--- src/rtl/cascade_and_arbiter.sv ---
// Two-requester round-robin front end feeding a shared LATENCY-stage cascaded-AND pipeline.
// Results come back tagged with the requester ID; en low freezes the whole pipeline.
module cascade_and_arbiter #(
   parameter int unsigned WIDTH   = 1,
   parameter int unsigned LATENCY = 2
) (
   input  logic             clk,
   input  logic             rst,
   input  logic             en,
   input  logic             req0,
   input  logic [WIDTH-1:0] a0,
   input  logic [WIDTH-1:0] b0,
   output logic             gnt0,
   input  logic             req1,
   input  logic [WIDTH-1:0] a1,
   input  logic [WIDTH-1:0] b1,
   output logic             gnt1,
   output logic             res_valid,
   output logic             res_id,
   output logic [WIDTH-1:0] res_data,
   output logic             busy
);

   typedef enum logic {
      PRI_0 = 1'b0,
      PRI_1 = 1'b1
   } pri_t;

   pri_t ptr_q, ptr_d;

   logic [LATENCY-1:0]            vld_q,  vld_d;
   logic [LATENCY-1:0]            id_q,   id_d;
   logic [LATENCY-1:0][WIDTH-1:0] data_q, data_d;

   logic active;
   logic gnt0_c;
   logic gnt1_c;

   // Contention resolves to the pointer; a lone requester always wins.
   always_comb begin
      active = en & ~rst;
      gnt0_c = active & req0 & (~req1 | (ptr_q == PRI_0));
      gnt1_c = active & req1 & (~req0 | (ptr_q == PRI_1));

      ptr_d = ptr_q;
      if (gnt0_c) begin
         ptr_d = PRI_1;
      end else if (gnt1_c) begin
         ptr_d = PRI_0;
      end
   end

   always_comb begin
      vld_d  = vld_q;
      id_d   = id_q;
      data_d = data_q;
      if (en) begin
         vld_d[0] = gnt0_c | gnt1_c;
         id_d[0]  = gnt1_c;
         if (gnt1_c) begin
            data_d[0] = a1 & b1;
         end else if (gnt0_c) begin
            data_d[0] = a0 & b0;
         end else begin
            data_d[0] = '0;
         end
         for (int unsigned i = 1; i < LATENCY; i++) begin
            vld_d[i]  = vld_q[i-1];
            id_d[i]   = id_q[i-1];
            data_d[i] = data_q[i-1];
         end
      end
   end

   always_ff @(posedge clk) begin
      if (rst) begin
         ptr_q  <= PRI_0;
         vld_q  <= '0;
         id_q   <= '0;
         data_q <= '0;
      end else begin
         ptr_q  <= ptr_d;
         vld_q  <= vld_d;
         id_q   <= id_d;
         data_q <= data_d;
      end
   end

   assign gnt0      = gnt0_c;
   assign gnt1      = gnt1_c;
   assign res_valid = vld_q[LATENCY-1];
   assign res_id    = id_q[LATENCY-1];
   assign res_data  = data_q[LATENCY-1];
   assign busy      = |vld_q;

endmodule

--- config.mk ---
export PLATFORM = asap7
export DESIGN_NAME = cascade_and_arbiter
export DESIGN_NICKNAME = d
export VERILOG_FILES = /design/src/rtl/cascade_and_arbiter.sv
export SDC_FILE = /design/constraint.sdc
export NUM_CORES = 1
export LEC_CHECK = 0
export BUFFER_PORTS_ARGS = -buffer_cell BUFx2_ASAP7_75t_R
export CAP_MARGIN = 40
export CELL_PAD_IN_SITES_DETAIL_PLACEMENT = 1
export CELL_PAD_IN_SITES_GLOBAL_PLACEMENT = 2
export CORE_AREA = 1 1 5.2 5.4
export CORNER = TC
export DETAILED_ROUTE_END_ITERATION = 10
export DIE_AREA = 0 0 6.2 6.4
export PLACE_DENSITY_LB_ADDON = 0.2
export SKIP_CTS_REPAIR_TIMING = 1
export SLEW_MARGIN = 15
export SYNTH_ARGS = -nofsm -noshare
export SYNTH_HDL_FRONTEND = slang
export SYNTH_SLANG_ARGS = --single-unit
--- constraint.sdc ---
# times in ps, capacitances in fF
create_clock -name clk -period 253 [get_ports clk]
set_input_delay 37.95 -clock clk [delete_from_list [all_inputs] [get_ports clk]]
set_output_delay 37.95 -clock clk [all_outputs]
set_load 2 [all_outputs]
==> results.yml, run 1 <==
drt:
  drcViolationCount: 0
  drt_iter0_drc: 32
  ant_nets: 0
  wirelength_microns: 99
  wl_per_cell_microns: 1.16
  viasPerCell: 4.66
  first_pass_iters: 4
  dr_total_vias: 396
finish:
  drive_above_1_share_pct: 52.8
  syn2layout_area_growth_pct: 47.9
  layout_commonest_cell: "BUFx2"
  fillers: 135
  design_area_sq_um: 6.71
  fin_util_pct: 37.3
  multiInputGateArea_sq_um: 2.04
  n_antenna_cell: 0
  ff_latch_area_sq_um: 2.04
  final_cell_mix: "BUFx2 (18), INVx1 (7), DFFHQNx1 (7)"
  finalNetCount: 63
yosys:
  synth_cell_type_count: 13
  synth_area_leaders: "DFFHQNx1 (45%), OA211x2 (15%), NAND2x1 (12%)"
  synth_fp_nets: 45
  syn_avg_cell_area_sq_um: 0.126
  ys_seq_elements: 7
  synth_warnings: 1
  synth_seq_area_share_pct: 45.0
  synth_top_area_share_pct: 45.0
  netlist_area_sq_um: 4.53
  yosysTopAreaCell: "DFFHQNx1"
  syn_inst: 36
clock_tree:
  clk_pin_slew_ps: 16
  numCtsBuffers: 3
  cts.sinks: 7
  clockRootBuffer: "BUFx2"
  cts_buffer_depth: 2
  cts_tree: "done"
  clk_latency_ps: 37
  htree_levels: 1
global_routing:
  gr-total-overflow: 0
  grt_usage_pct: 3.58
  grt_max_degree: 13
  grt_pass1_vias: 424
  grt_pass1_wl_microns: 170
power_and_ir_drop:
  power.density_mw_per_mm2: 11700
  ir_worst_vdd_uv: 2580
  p_leak_uw: 0.00501
floorplan:
  start_util_pct: 25.2
  io_pins: 15
  die_x_microns: 6.20
  fp-row-count: 16
  dieArea_sq_um: 39.7
  core_region_area_sq_um: 18.0
  die_h_microns: 6.40
placed_design:
  dpl_cell_area_sq_um: 6.42
  numPortBuffers: 14
  gp_congestion: 0.482
  dp_hpwl_microns: 82.4
worst_setup_path:
  start_kind: "flop"
  cp.required_ps: 215
  path_class: "flop to output pin"
  reg2regPathDepth: 4
  critPathMaxFanout: 3
  cp-end-kind: "output pin"
  worstPathArrival_ps: 180
job:
  maxCapViolations: 0
sta:
  rsz0062_at_grt: "no"
  fin_setup_tns_ps: 0
  slew_headroom_pct: 85.2
  worstMarginPinSlew_ps: 47.3
  holdWs_ps: 35.7
  fmaxAchievable_mhz: 4580
  fin_crit_sh_pct: 86.2
  finalSetupViolCount: 0
  min_period_ps: 218
  skew_ps: 1.45
  maxSlewViolCount: 0
  hold_viol: 0
status:
  outcome: "finished, final reports clean"
worst_hold_path:
  hold_path_depth: 3
  hp-class: "input pin to flop"
[synth_stat cells]
cell,n
AND4x2,1
INVx1,7
AND2x2,1
NAND2x1,6
BUFx2,1
OA211x2,6
AO21x1,1
AO32x1,1
OR3x1,2
NOR2x1,1
INVx3,1
AO33x2,1
DFFHQNx1,7
[registers in the layout, summed over array words and instances, names as in the netlist]
| name | flops |
|---|---|
| id_q | 2 |
| vld_q | 2 |
| res_data | 1 |
| data_q | 1 |
| ptr_q | 1 |
[metrics by stage]
stage	cells	setup slack [ps]	power (uW)
finish	85	34.9	78.4
floorplan	36	62.8	46.0
global placement	81	63.0	50.9
global route	85	28.8	81.3
CTS	85	33.8	79.1
detailed placement	81	60.6	51.2
[kinds of logic (layout without fill, tap and decap cells)]
group,after synthesis,count (layout),synth area share (%)
simple gates,11,11,21.9
compound gates,9,9,23.2
buf+inv,9,26,9.97
flops,7,7,45.0
[cell type report]
cell class	instances	share of cell area, %
Inverter	8	5.65
Clock buffer	4	4.35
Tap cell	32	13.9
Timing Repair Buffer	14	15.2
Multi-Input combinational cell	20	30.4
Sequential cell	7	30.4
[worst max-delay path: stages (launching register included)]
cell and delay, ps:
DFFHQNx1 60, OA211x2 40, AND2x2 22, BUFx2 21
[worst paths after layout]
path / end / slack, ps / startpoint
setup / recovery: gnt0 / 35 / ptr_q
hold / removal: id_q[0] / 36 / rst
setup reg to reg: data_q[0] / 67 / ptr_q
hold reg to reg: id_q[0] / 70 / id_q[0]
[where the power goes]
| part | total, uW | switching (uW) | internal (uW) | leakage, uW |
|---|---|---|---|---|
| combinational | 13.3 | 6.40 | 6.90 | 0.00316 |
| clock | 28.3 | 12.4 | 15.9 | 0.000273 |
| sequential | 36.8 | 1.54 | 35.3 | 0.00158 |
| total | 78.4 | 20.3 | 58.1 | 0.00501 |
[layer usage]
| metal | up-vias | track usage (%) | wire [microns] |
|---|---|---|---|
| M1 | 156 | - | - |
| M2 | 203 | 5.94 | 34 |
| M3 | 25 | 7.06 | 48 |
| M4 | 12 | 2.50 | 8 |
| M5 | 0 | 2.16 | 7 |
| M6 | 0 | 0 | 0 |
| M7 | - | 0 | 0 |
Power figures use the tool's default switching activity.
==> run 2: changes to the inputs <==
--- a/config.mk
+++ b/config.mk
@@ -9,10 +9,11 @@
 export CAP_MARGIN = 40
 export CELL_PAD_IN_SITES_DETAIL_PLACEMENT = 1
 export CELL_PAD_IN_SITES_GLOBAL_PLACEMENT = 2
-export CORE_AREA = 1 1 5.2 5.4
+export CORE_AREA = 1 1 5.1 5.3
 export CORNER = TC
+export CTS_BUF_LIST = BUFx4_ASAP7_75t_R
 export DETAILED_ROUTE_END_ITERATION = 10
-export DIE_AREA = 0 0 6.2 6.4
+export DIE_AREA = 0 0 6.1 6.3
 export PLACE_DENSITY_LB_ADDON = 0.2
 export SKIP_CTS_REPAIR_TIMING = 1
 export SLEW_MARGIN = 15
==> results.yml, run 2 (synthesized netlist as in run 1, its figures left out) <==
status:
  outcome: "finished, final reports clean"
power_and_ir_drop:
  p_leak_uw: 0.00522
  ir_worst_vdd_uv: 2630
  total_power_uw: 90.3
  power.density_mw_per_mm2: 13300
drt:
  drt_iter0_drc: 9
  dr_total_vias: 368
  first_pass_iters: 2
  wirelength_microns: 95
  viasPerCell: 4.43
  wl_per_cell_microns: 1.14
  ant_nets: 0
  drcViolationCount: 0
worst_setup_path:
  r2r_start: "ptr_q"
  crit_start: "ptr_q"
  critPathMaxFanout: 3
  cp-end-kind: "output pin"
  reg2regPathDepth: 4
  start_kind: "flop"
  worstPathArrival_ps: 188
  cp.required_ps: 215
  path_class: "flop to output pin"
clock_tree:
  cts.sinks: 7
  clk_pin_slew_ps: 13
  htree_levels: 1
  clockRootBuffer: "BUFx4"
  cts_buffer_depth: 2
  cts_tree: "done"
  clk_latency_ps: 45
  numCtsBuffers: 3
worst_hold_path:
  hp-class: "input pin to flop"
  hold_path_depth: 3
  hold_path_startpoint: "rst"
sta:
  fin_setup_tns_ps: 0
  maxSlewViolCount: 0
  slew_headroom_pct: 85.6
  rsz0062_at_grt: "no"
  fmaxAchievable_mhz: 4420
  skew_ps: 0.964
  hold_viol: 0
  min_period_ps: 226
  finalSetupViolCount: 0
  worstMarginPinSlew_ps: 46.0
  fin_crit_sh_pct: 89.4
finish:
  syn2layout_area_growth_pct: 49.2
  largest_registers: "id_q: 2 flops, vld_q: 2 flops"
  finalNetCount: 63
  final-instance-count-excl-fill: 83
  n_antenna_cell: 0
  drive_above_1_share_pct: 52.8
  final_cell_mix: "BUFx2 (14), INVx1 (7), DFFHQNx1 (7)"
  layout_commonest_cell: "BUFx2"
placed_design:
  gp_congestion: 0.473
  numPortBuffers: 14
  dp_hpwl_microns: 81.2
  dp_cells: 79
global_routing:
  grt_pass1_wl_microns: 168
  gr-total-overflow: 0
  grt_pass1_vias: 419
  grt_max_degree: 13
  grt_usage_pct: 3.52
floorplan:
  io_pins: 15
  die_h_microns: 6.30
  dieArea_sq_um: 38.4
  start_util_pct: 27.6
  core_region_area_sq_um: 16.4
  die_x_microns: 6.10
  fp-row-count: 15
job:
  maxCapViolations: 0
[run 2: cell count changes in the layout (fill, tap and decap cells not counted)]
cell   change
BUFx4      +4
BUFx2      -4
[run 2: layout make-up]
| type | instances | area (sq um) |
|---|---|---|
| fill | 112 | 9.64 |
| multi-input combinational | 20 | 2.04 |
| tap | 30 | 0.875 |
| clock buffer | 4 | 0.408 |
| inverter | 8 | 0.379 |
| sequential | 7 | 2.04 |
| timing repair buffer | 14 | 1.02 |
[run 2: power breakdown]
group          leakage (uW)  switching [uW]  internal [uW]
logic               0.00316            6.39           6.90
registers           0.00158            1.52           35.4
clock network      0.000477            12.1           28.0
total               0.00522            20.0           70.3
[run 2: worst max-delay path: stages, from the launching register on]
cell	delay, ps
DFFHQNx1	58
NAND2x1	19
AND4x2	40
BUFx2	24
[run 2: per-stage QoR]
stage / hold slack (ps) / worst slack (ps) / utilization, % / cell area (sq um)
finish: 28.9 / 26.8 / 41.2 / 6.77
detailed placement: 70.0 / 60.7 / 38.8 / 6.36
global placement: 71.3 / 62.9 / 38.8 / 6.36
CTS: 28.4 / 26.0 / 41.2 / 6.77
floorplan: 53.5 / 62.8 / - / 4.53
global route: 31.1 / 19.8 / 41.2 / 6.77
[run 2: routing by layer]
metal,global-route usage (%),routed length (microns),vias to the layer above
M7,0,0,-
M6,0,0,0
M5,1.41,4,0
M4,3.44,12,9
M3,6.59,45,22
M2,6.06,32,181
M1,-,-,156
[run 2: path summary, 6_finish.rpt]
path,to,slack [ps]
setup / recovery,gnt1,27
hold reg to reg,id_q[0],70
setup reg to reg,data_q[0],68
hold / removal,id_q[0],29
